===== src/rtl/pes_bcd_digit_entry.sv =====
// pes_bcd_digit_entry: collects up to two ASCII decimal digits and a terminator,
// then hands the BCD digits to the bcd2bin converter using its
// start/ready/done_tick handshake. Bad input gives a one-cycle err_tick.
// Optional idle timeout in D1/D2 is enabled by defining DIGIT_ENTRY_TIMEOUT_EN.
module pes_bcd_digit_entry #(
  parameter logic [7:0]  TERM_CHAR      = 8'h0D,
  parameter logic [7:0]  CLR_CHAR       = 8'h1B,
  parameter int unsigned TIMEOUT_CYCLES = 1000
) (
  input  logic       clk,
  input  logic       rst_n,
  input  logic       char_valid,
  input  logic [7:0] char_in,
  output logic       char_ready,
  input  logic       conv_ready,
  input  logic       conv_done,
  output logic       start,
  output logic [3:0] dig1,
  output logic [3:0] dig0,
  output logic       err_tick,
  output logic       busy
);

  typedef enum logic [2:0] {
    S_IDLE,
    S_D1,
    S_D2,
    S_REQ,
    S_RUN
  } state_t;

  // Last counter value before the timeout fires.
  localparam logic [15:0] TIMEOUT_LIMIT = 16'(TIMEOUT_CYCLES - 1);

  state_t     state;
  logic       accept;
  logic       is_digit;
  logic [3:0] digit_val;

  assign char_ready = (state == S_IDLE) || (state == S_D1) || (state == S_D2);
  assign busy       = (state == S_REQ) || (state == S_RUN);
  assign accept     = char_valid & char_ready;
  assign is_digit   = (char_in >= 8'h30) && (char_in <= 8'h39);
  assign digit_val  = char_in[3:0];

`ifdef DIGIT_ENTRY_TIMEOUT_EN
  logic [15:0] idle_cnt;
`else
  logic unused_timeout;
  assign unused_timeout = ^TIMEOUT_LIMIT;
`endif

  // Entry state machine with registered digits, start and error pulse.
  always_ff @(posedge clk or negedge rst_n) begin
    if (!rst_n) begin
      state    <= S_IDLE;
      start    <= 1'b0;
      dig1     <= '0;
      dig0     <= '0;
      err_tick <= 1'b0;
`ifdef DIGIT_ENTRY_TIMEOUT_EN
      idle_cnt <= '0;
`endif
    end else begin
      err_tick <= 1'b0;
      case (state)
        S_IDLE, S_D1, S_D2: begin
          if (accept) begin
`ifdef DIGIT_ENTRY_TIMEOUT_EN
            idle_cnt <= '0;
`endif
            if (is_digit) begin
              if (state == S_IDLE) begin
                dig1  <= '0;
                dig0  <= digit_val;
                state <= S_D1;
              end else if (state == S_D1) begin
                dig1  <= dig0;
                dig0  <= digit_val;
                state <= S_D2;
              end else begin
                err_tick <= 1'b1;
                dig1     <= '0;
                dig0     <= '0;
                state    <= S_IDLE;
              end
            end else if (char_in == TERM_CHAR) begin
              if (state != S_IDLE) state <= S_REQ;
            end else if (char_in == CLR_CHAR) begin
              dig1  <= '0;
              dig0  <= '0;
              state <= S_IDLE;
            end else begin
              err_tick <= 1'b1;
              dig1     <= '0;
              dig0     <= '0;
              state    <= S_IDLE;
            end
          end
`ifdef DIGIT_ENTRY_TIMEOUT_EN
          else if (state != S_IDLE) begin
            if (idle_cnt == TIMEOUT_LIMIT) begin
              err_tick <= 1'b1;
              dig1     <= '0;
              dig0     <= '0;
              idle_cnt <= '0;
              state    <= S_IDLE;
            end else begin
              idle_cnt <= idle_cnt + 16'd1;
            end
          end else begin
            idle_cnt <= '0;
          end
`endif
        end
        S_REQ: begin
          if (conv_ready) begin
            state <= S_RUN;
            start <= 1'b1;
          end
        end
        S_RUN: begin
          if (conv_done) begin
            state <= S_IDLE;
            start <= 1'b0;
            dig1  <= '0;
            dig0  <= '0;
          end
        end
        default: begin
          state <= S_IDLE;
          start <= 1'b0;
          dig1  <= '0;
          dig0  <= '0;
        end
      endcase
    end
  end

endmodule


===== config.mk =====
export PLATFORM = ihp-sg13g2
export DESIGN_NAME = pes_bcd_digit_entry
export DESIGN_NICKNAME = d
export VERILOG_FILES = /design/src/rtl/pes_bcd_digit_entry.sv
export SDC_FILE = /design/constraint.sdc
export NUM_CORES = 1
export LEC_CHECK = 0
export BUFFER_PORTS_ARGS = -buffer_cell sg13g2_buf_2
export CAP_MARGIN = 20
export CORE_MARGIN = 22
export CORE_UTILIZATION = 23
export CTS_CLUSTER_SIZE = 7
export DETAILED_ROUTE_END_ITERATION = 16
export PLACE_DENSITY = 0.45
export SKIP_LAST_GASP = 1
export SYNTH_ARGS = -nofsm -noshare
export SYNTH_HDL_FRONTEND = slang
export SYNTH_SLANG_ARGS = --single-unit

===== constraint.sdc =====
create_clock -name clk -period 1.2 [get_ports clk]
set_input_delay 0.18 -clock clk [delete_from_list [all_inputs] [get_ports clk]]
set_output_delay 0.18 -clock clk [all_outputs]
set_load 0.02 [all_outputs]

==> implementation parameters, run 1 <==
Parameter                              Value

Outcome
  Outcome    finished clean

Floorplanning
  Site Rows    20
  Core ar.    5810 um^2
  Num tapcells    0
  Area of the die    around 15000 um^2
  I/O pins    25
  Effective utilization at floorplan    0.235
  Die Ht    121 um
  Die extent in x    roughly 120 um

Timing
  Fin. max-slew vios    0
  Clock skew after layout    around 0.00025 ns
  Actual slew at the worst max-slew pin    a little over 0.2 ns
  Setup repair after global routing missed its margin    false
  Worst slew margin relative to its limit    0.917
  Total Neg Setup Slack    0 ns
  Number of endpoints failing setup at the final stage    0
  Maximum clock frequency    ~0.94 GHz
  Tcrit/Tclk final    0.884
  Time the worst path needs with I/O delays and setup    ~1.1 ns
  Number of max-fanout violations in the final report    0
  Final Hold Violating Endpoints    0

Worst setup path
  Critical Setup Path Class    flip-flop to output port
  Crit path max fanout    8
  Crit path capture type    output port
  Crit path DAT    roughly 0.88 ns
  CP Launch Type    flip-flop
  Endpoint required time on the critical path    1.02 ns
  Setup slack, reg-to-reg    around 0.20 ns
  Register-to-Register Path Depth    5
  Reg-to-Reg Start    state[1]$_DFFE_PN0P_
  Reg2reg end    dig0[2]$_DFFE_PN0P_

CTS
  Htree depth    1
  Setup repair bufs after CTS    0
  CTS Buffer Depth    2
  Quantity of hold-fixing buffers added after cts    0
  Cts bufs inserted    3
  Sinks on the clock net    13
  Clock latency on the worst-skew pair    0.17 ns
  Reg clk slew, reported paths    0.04 ns
  TritonCTS clock tree    done
  Clock Tree Root    buf_4
  Cts repair resizes    0

Route
  Final WL    roughly 2700 um
  First DRT Iteration DRCs    39
  Metal3 Wirelength    approximately 1200 um
  Remaining routing DRC violations    0
  Mean number of vias per cell    about 5.7
  Post-route ant nets    0
  Drt first pass iters    4
  Count of vias placed by the detailed router    647
  Sum of routed wire segments on Metal2    roughly 1500 um
  Metal4 WL post-DR    41 um
  Mean routed wirelength per cell    24.1 um

Finish
  Most common cell after layout, fill and taps aside    buf_2
  Area grow syn2layout    20.9%
  Antenna diode count    0
  Count of filler cells inserted in the layout    ~410
  Number of standard cells in the final layout excluding fillers    between 100 and 150
  # nets final    roughly 130
  Fraction of layout cells with a size suffix above 1    0.263
  Commonest cells after routing, fill and taps aside    buf_2 (24), dfrbpq_1 (13), and2_1 (11)

Min path
  Path class of the lowest-slack min-delay path    input pin to flip-flop
  Hold Crit Start    char_valid
  End point of the worst hold path    err_tick$_DFF_PN0_
  Number of cells traversed by the worst hold path    3

Synth
  Number of instances in the synthesized netlist    a little over 80
  Number of warnings printed during yosys synthesis    1
  Synthesis-stage register bit count    13
  Post-Synthesis Net Count    94
  Sequential share of the synthesized area    0.467
  Post-synthesis cell area    between 1000 and 1500 um^2
  Distinct cell type count of the synthesized netlist    25
  Mean area per synthesized cell    ~17 um^2

Power
  Lkg Pwr    approximately 260 nW
  Power per cell area    738 nW/um^2
  Maximum resistive drop on vdd    between 0.9 and 1 mV

Global routing
  First-pass GRT wire length    approximately 4200 um
  Largest net degree at the start of global routing    9
  Antenna violations before repair    0
  Number of global-route vias before repair    652
  GR Util All Layers    0.0271
  Gr ovfl total    0

Run
  Total of max-cap violations    0

Placed design
  Placed instance count    110
  Routability congestion estimate from global placement    between 0.5 and 0.6
  Sum of net half-perimeters after detailed placement    2360 um
  IO Port Bufs    24
[flip-flops by register name (all words and copies together) (netlist names)]
signal / cells
err_tick: 1
dig0: 4
state: 3
dig1: 4
start: 1
[worst max-delay path by stage]
stage,from,to,cells after the start
after floorplan,char_in[6],dig0[0]$_DFFE_PN0P_,6
after global placement,char_in[6],dig1[3]$_DFFE_PN0P_,7
after detailed placement,char_in[6],dig0[2]$_DFFE_PN0P_,7
after CTS,state[0]$_DFFE_PN0P_,busy,4
after global routing,state[0]$_DFFE_PN0P_,busy,4
final,state[0]$_DFFE_PN0P_,busy,4
[final cells by class]
class,count,area (um^2),share of cell area
Sequential cell,13,637,0.386
Clock inverter,1,5.44,0.00330
Clock buffer,3,43.5,0.0264
Inverter,4,21.8,0.0132
Timing Repair Buffer,34,307,0.186
Multi-Input combinational cell,59,635,0.385
[report_power, final]
part,internal [mW],switching (mW),total [mW]
Combinational,0.171,0.184,0.355
Sequential,0.655,0.0311,0.687
Clock,0.0945,0.0817,0.176
[worst max-delay path: stages, from the launching register on]
cell and delay (ns):
dfrbpq_1 0.22, buf_1 0.17, nand2_1 0.10, o21ai_1 0.10
buf_2 0.12
[cells in the mapped netlist (all sizes together)]
library cell	n	area (um^2)
a22oi	3	32.5
a21oi	3	27.2
nor2b	1	9.07
nor4	2	21.8
or3	2	25.4
a21o	1	12.7
o21ai	5	45.4
nor2	5	39.9
nand2	6	43.5
nand2b	1	9.07
dfrbpq	13	637
mux2	9	163
and2	11	99.8
nand3	2	18.1
buf	5	70.8
or2	2	20.0
inv	4	21.8
nand3b	1	12.7
nand4	2	21.8
nor3	2	18.1
and4	1	14.5
[routing by layer]
layer,vias to the layer above,part of all wire,track usage
Metal3,12,0.43,0.0390
Metal2,276,0.56,0.0740
Metal4,0,0.015,0
Metal5,-,0,0
Metal1,359,-,-
[kinds of logic (layout without fill, tap and decap cells)]
family / Yosys count / in the layout / synth area share
AND/OR/NAND/NOR: 38 / 38 / 0.259
flip-flops: 13 / 13 / 0.467
multiplexers: 9 / 9 / 0.120
AO/OA/AOI/OAI: 12 / 12 / 0.0864
buffers and inverters: 9 / 42 / 0.0678
[stage by stage]
stage	util	power [mW]	hold slack, ns	worst slack, ns	instance area (um^2)
after floorplan	-	0.963	0.270	0.151	1360
after global placement	0.276	1.05	0.311	0.114	1600
after detailed placement	0.276	1.06	0.310	0.103	1600
after CTS	0.284	1.23	0.202	0.127	1650
after global routing	0.284	1.27	0.218	0.0830	1650
final	0.284	1.22	0.200	0.139	1650
No activity file was read; power rests on OpenSTA's default activity.
==> run 2, diff against run 1 <==
CORE_ASPECT_RATIO = 0.75   (was unset)
PLACE_DENSITY = unset   (was 0.45)
==> implementation parameters, run 2 (synthesized netlist as in run 1, its figures left out) <==
Parameter                              Value

Run
  Total of max-cap violations    0 (unchanged)

Finish
  Number of standard cells in the final layout excluding fillers    112 (-1.8%)
  Most common cell after layout, fill and taps aside    buf_2
  Top flop regs    dig0 x4, dig1 x4, state x3
  Count of filler cells inserted in the layout    393 (-5.1%)
  Commonest cells after routing, fill and taps aside    buf_2 (24), dfrbpq_1 (13), and2_1 (11)
  Antenna diode count    0 (unchanged)
  Fraction of layout cells with a size suffix above 1    0.268 (+0.00470)
  Area of all sequential standard cells    637 um^2 (unchanged)
  # nets final    126 (-1.6%)
  Area grow syn2layout    19.8%
  Multi-input gate area    635 um^2 (unchanged)

Timing
  Tcrit/Tclk final    0.885 (about the same)
  Number of endpoints failing setup at the final stage    0 (unchanged)
  Maximum clock frequency    0.942 GHz (about the same)
  Final Hold Violating Endpoints    0 (unchanged)
  Fin. max-slew vios    0 (unchanged)
  Total Neg Setup Slack    0 ns (unchanged)
  Setup repair after global routing missed its margin    false
  Number of max-fanout violations in the final report    0 (unchanged)
  Time the worst path needs with I/O delays and setup    1.06 ns (+0.000907 ns)
  Worst slew margin relative to its limit    0.909 (-0.00841)
  Actual slew at the worst max-slew pin    0.229 ns (+0.0211 ns)
  Clock skew after layout    0.00149 ns (+0.00123 ns)

Route
  Remaining routing DRC violations    0 (unchanged)
  Count of vias placed by the detailed router    633 (-2.2%)
  Drt first pass iters    4 (unchanged)
  Mean routed wirelength per cell    23.8 um (-0.96%)
  Final WL    2670 um (-2.7%)
  Mean number of vias per cell    5.65 (-0.42%)
  Post-route ant nets    0 (unchanged)
  First DRT Iteration DRCs    21 (-46%)

Outcome
  Outcome    finished clean

Global routing
  Antenna violations before repair    0 (unchanged)
  GR Util All Layers    0.0247 (-0.00242)
  Largest net degree at the start of global routing    9 (unchanged)
  Gr ovfl total    0 (unchanged)
  First-pass GRT wire length    4060 um (-3.3%)
  Number of global-route vias before repair    644 (-1.2%)

Min path
  Path class of the lowest-slack min-delay path    input pin to flip-flop

Placed design
  Sum of net half-perimeters after detailed placement    2320 um (-1.7%)
  IO Port Bufs    24 (unchanged)
  Placed instance count    108 (-1.8%)
  Routability congestion estimate from global placement    0.476 (-6.2%)

CTS
  Quantity of hold-fixing buffers added after cts    0 (unchanged)
  Sinks on the clock net    13 (unchanged)
  TritonCTS clock tree    done
  Clock latency on the worst-skew pair    0.17 ns (about the same)
  Cts repair resizes    0 (unchanged)
  Htree depth    1 (unchanged)
  CTS Buffer Depth    2 (unchanged)
  Setup repair bufs after CTS    0 (unchanged)
  Reg clk slew, reported paths    0.04 ns (about the same)
  Clock Tree Root    buf_4
  Cts bufs inserted    3 (unchanged)

Power
  Maximum resistive drop on vdd    2.63 mV (+170%)
  Lkg Pwr    261 nW (-0.98%)
  Power per cell area    744 nW/um^2 (+0.71%)

Floorplanning
  Die extent in x    133 um (+9.8%)
  Site Rows    17 (-15%)
  I/O pins    25 (unchanged)
  Core ar.    5710 um^2 (-1.7%)
  Effective utilization at floorplan    0.239 (+0.00411)
  Num tapcells    0 (unchanged)
  Die Ht    111 um (-8.5%)
  Area of the die    14700 um^2 (+0.48%)

Worst setup path
  Crit path DAT    1.12 ns (+0.24 ns)
  CP Launch Type    flip-flop
  Crit path capture type    flip-flop
  Critical Setup Path Class    flip-flop to flip-flop
  Endpoint required time on the critical path    1.25 ns (+0.23 ns)
  Crit path max fanout    8 (unchanged)
-- run 2: metrics by stage --
stage          power (mW)  hold WS (ns)  utilization  area, um^2  setup slack (ns)
2_1_floorplan       0.963         0.270            -        1360             0.151
3_3_place_gp         1.04         0.312        0.278        1590            0.0975
3_5_place_dp         1.05         0.309        0.278        1590            0.0803
4_1_cts              1.22         0.213        0.286        1630             0.140
5_1_grt              1.27         0.215        0.286        1630            0.0437
6_report             1.22         0.210        0.286        1630             0.138
-- run 2: final timing paths --
path                                           start                  end  slack (ns)  depth (start not counted)
worst max register to register  state[1]$_DFFE_PN0P_  dig0[0]$_DFFE_PN0P_        0.14                          5
worst min register to register   dig1[0]$_DFFE_PN0P_  dig1[0]$_DFFE_PN0P_        0.32                          1
min in group asynchronous                      rst_n  dig1[2]$_DFFE_PN0P_        0.25                          1
worst min-delay path                      char_valid   err_tick$_DFF_PN0_        0.21                          3
worst max-delay path            state[1]$_DFFE_PN0P_  dig0[0]$_DFFE_PN0P_        0.14                          5
max in group asynchronous                      rst_n    start$_DFFE_PN0P_        0.72                          2
-- run 2: routing by layer --
| metal | global-route usage | wire length, um | vias to the layer above |
|---|---|---|---|
| Metal1 | - | - | 351 |
| Metal3 | 0.0313 | 931 | 18 |
| Metal5 | 0 | 0 | - |
| Metal2 | 0.0727 | 1690 | 264 |
| Metal4 | 0 | 52 | 0 |
-- run 2: report_power, final --
| part | switching, mW | internal, mW | total (mW) |
|---|---|---|---|
| logic | 0.180 | 0.167 | 0.348 |
| clock network | 0.0792 | 0.0944 | 0.174 |
| registers | 0.0388 | 0.656 | 0.694 |
-- run 2: final cells by class --
class,instances,area share
Sequential cell,13,0.390
Multi-Input combinational cell,59,0.388
Timing Repair Buffer,32,0.179
Clock buffer,3,0.0266
Inverter,4,0.0133
Clock inverter,1,0.00333
-- run 2: critical path, cell delays in order, from the launching register on --
cell and delay (ns):
dfrbpq_1 0.24, nor3_1 0.24, inv_1 0.08, a22oi_1 0.12, buf_8 0.12, mux2_1 0.15
==> run 3, diff against run 2 <==
MAX_ROUTING_LAYER = Metal4   (was unset)
SETUP_SLACK_MARGIN = 0.2   (was unset)
==> implementation parameters, run 3 (synthesized netlist as in run 1, its figures left out) <==
Parameter                              Value

Finish
  Count of filler cells inserted in the layout    394 (+0.25%)
  Fraction of layout cells with a size suffix above 1    0.333 (+0.0655)
  Most common cell after layout, fill and taps aside    buf_2
  Area of all sequential standard cells    640 um^2 (+0.57%)
  Top flop regs    dig0 x4, dig1 x4, state x3
  Antenna diode count    0 (unchanged)
  Multi-input gate area    650 um^2 (+2.3%)
  Number of standard cells in the final layout excluding fillers    114 (+1.8%)
  # nets final    128 (+1.6%)
  Area grow syn2layout    23.7%
  Commonest cells after routing, fill and taps aside    buf_2 (26), dfrbpq_1 (11), and2_1 (10)

Route
  Count of vias placed by the detailed router    686 (+8.4%)
  First DRT Iteration DRCs    45 (+110%)
  Sum of routed wire segments on Metal2    1560 um (-7.5%)
  Metal4 WL post-DR    131 um (+150%)
  Metal3 Wirelength    1170 um (+26%)
  Remaining routing DRC violations    0 (unchanged)
  Top metal layer carrying routed signals    Metal4
  Final WL    2860 um (+7.1%)
  Mean number of vias per cell    6.02 (+6.5%)
  Drt first pass iters    4 (unchanged)
  Post-route ant nets    0 (unchanged)
  Mean routed wirelength per cell    25.1 um (+5.2%)

Min path
  Path class of the lowest-slack min-delay path    input pin to flip-flop

Timing
  Actual slew at the worst max-slew pin    0.186 ns (-0.0426 ns)
  Setup repair after global routing missed its margin    true
  Worst slack on hold paths    0.204 ns (-0.00657 ns)
  Tcrit/Tclk final    0.811 (-0.0737)
  Final Hold Violating Endpoints    0 (unchanged)
  Number of endpoints failing setup at the final stage    0 (unchanged)
  Final worst slack    0.227 ns (+0.0885 ns)
  Number of max-fanout violations in the final report    0 (unchanged)
  Time the worst path needs with I/O delays and setup    0.973 ns (-0.0885 ns)
  Maximum clock frequency    1.03 GHz (+9.1%)
  Worst slew margin relative to its limit    0.926 (+0.0170)
  Clock skew after layout    0.000902 ns (-0.000584 ns)
  Fin. max-slew vios    0 (unchanged)
  Total Neg Setup Slack    0 ns (unchanged)

CTS
  TritonCTS clock tree    done
  Setup repair bufs after CTS    0 (unchanged)
  Cts repair resizes    7 (+7)
  Clock latency on the worst-skew pair    0.17 ns (about the same)
  Sinks on the clock net    13 (unchanged)
  Clock Tree Root    buf_4
  CTS Buffer Depth    2 (unchanged)
  Quantity of hold-fixing buffers added after cts    0 (unchanged)
  Reg clk slew, reported paths    0.04 ns (about the same)
  Htree depth    1 (unchanged)
  Cts bufs inserted    3 (unchanged)

Global routing
  Antenna violations before repair    0 (unchanged)
  GR Util All Layers    0.0370 (+0.0124)
  First-pass GRT wire length    4320 um (+6.4%)
  Largest net degree at the start of global routing    9 (unchanged)
  Gr ovfl total    0 (unchanged)
  Number of global-route vias before repair    679 (+5.4%)

Floorplanning
  Effective utilization at floorplan    0.239 (unchanged)
  Core ar.    5710 um^2 (unchanged)
  Num tapcells    0 (unchanged)
  I/O pins    25 (unchanged)
  Area of the die    14700 um^2 (unchanged)
  Die Ht    111 um (unchanged)
  Site Rows    17 (unchanged)
  Die extent in x    133 um (unchanged)

Placed design
  Placed instance count    110 (+1.9%)
  Sum of net half-perimeters after detailed placement    2420 um (+4.3%)
  Dpl ws    0.0992 ns (+0.0189 ns)
  Routability congestion estimate from global placement    0.629 (+32%)
  IO Port Bufs    24 (unchanged)

Worst setup path
  Crit path max fanout    6 (-2)
  Endpoint required time on the critical path    1.25 ns (about the same)
  Crit path capture type    flip-flop
  Critical Setup Path Class    flip-flop to flip-flop
  Crit path DAT    1.03 ns (-0.09 ns)
  Crit-path cells    nor2_1, and4_1, and2_2, and2_1, mux2_1
  CP Launch Type    flip-flop
  Slowest cell on the critical path    dfrbpq_1
  Max stage delay on crit path    0.23 ns (about the same)

Power
  Maximum resistive drop on vdd    1.68 mV (-36%)
  Lkg Pwr    258 nW (-0.96%)
  Power per cell area    750 nW/um^2 (+0.78%)

Outcome
  Outcome    finished clean

Run
  Total of max-cap violations    0 (unchanged)
==> run 3: cell types whose count changed in the layout (fill, tap and decap cells not counted) <==
| cell | delta |
|---|---|
| a21oi_1 | -1 |
| a21oi_2 | +1 |
| and2_1 | -1 |
| and2_2 | +1 |
| buf_1 | -1 |
| buf_2 | +2 |
| buf_8 | +1 |
| dfrbpq_1 | -2 |
| dfrbpq_2 | +2 |
| nor3_1 | -1 |
| nor3_2 | +1 |
==> run 3: path summary, 6_finish.rpt <==
check                                     start                    to  slack, ns  depth (start not counted)
setup / recovery           state[2]$_DFFE_PN0P_   dig1[2]$_DFFE_PN0P_       0.23                          5
hold / removal                       char_valid    err_tick$_DFF_PN0_       0.20                          3
setup reg to reg           state[2]$_DFFE_PN0P_   dig1[2]$_DFFE_PN0P_       0.23                          5
hold reg to reg             dig1[0]$_DFFE_PN0P_   dig1[0]$_DFFE_PN0P_       0.32                          1
max in group asynchronous                 rst_n   dig1[2]$_DFFE_PN0P_       0.69                          2
min in group asynchronous                 rst_n  state[1]$_DFFE_PN0P_       0.25                          1
==> run 3: per-layer routing <==
metal | up-vias | GRT usage
Metal4 | 0 | 0
Metal5 | - | -
Metal1 | 358 | -
Metal2 | 306 | 0.0724
Metal3 | 22 | 0.0383
==> run 3: through the flow <==
| stage | area, um^2 | utilization | power [mW] |
|---|---|---|---|
| final | 1690 | 0.296 | 1.26 |
| after global routing | 1690 | 0.296 | 1.32 |
| after CTS | 1660 | 0.292 | 1.24 |
| after global placement | 1600 | 0.280 | 1.04 |
| after detailed placement | 1600 | 0.280 | 1.05 |
| after floorplan | 1370 | - | 0.969 |
==> run 3: final cells by class <==
cell class	instances	share of cell area
clock buffer	3	0.0258
timing repair buffer	34	0.194
clock inverter	1	0.00323
inverter	4	0.0129
multi-input combinational	59	0.385
sequential	13	0.380
==> run 3: power by group <==
part           total, mW  switching, mW  internal, mW
combinational      0.383          0.184         0.199
sequential         0.707         0.0457         0.661
clock              0.174         0.0798        0.0944
total               1.26          0.309         0.955
==> run 3: critical path, delay by kind of cell (launching register included) <==
| family | cells | cell delay (ns) |
|---|---|---|
| muxes | 1 | 0.09 |
| DFF | 1 | 0.23 |
| and+or+nand+nor | 4 | 0.55 |
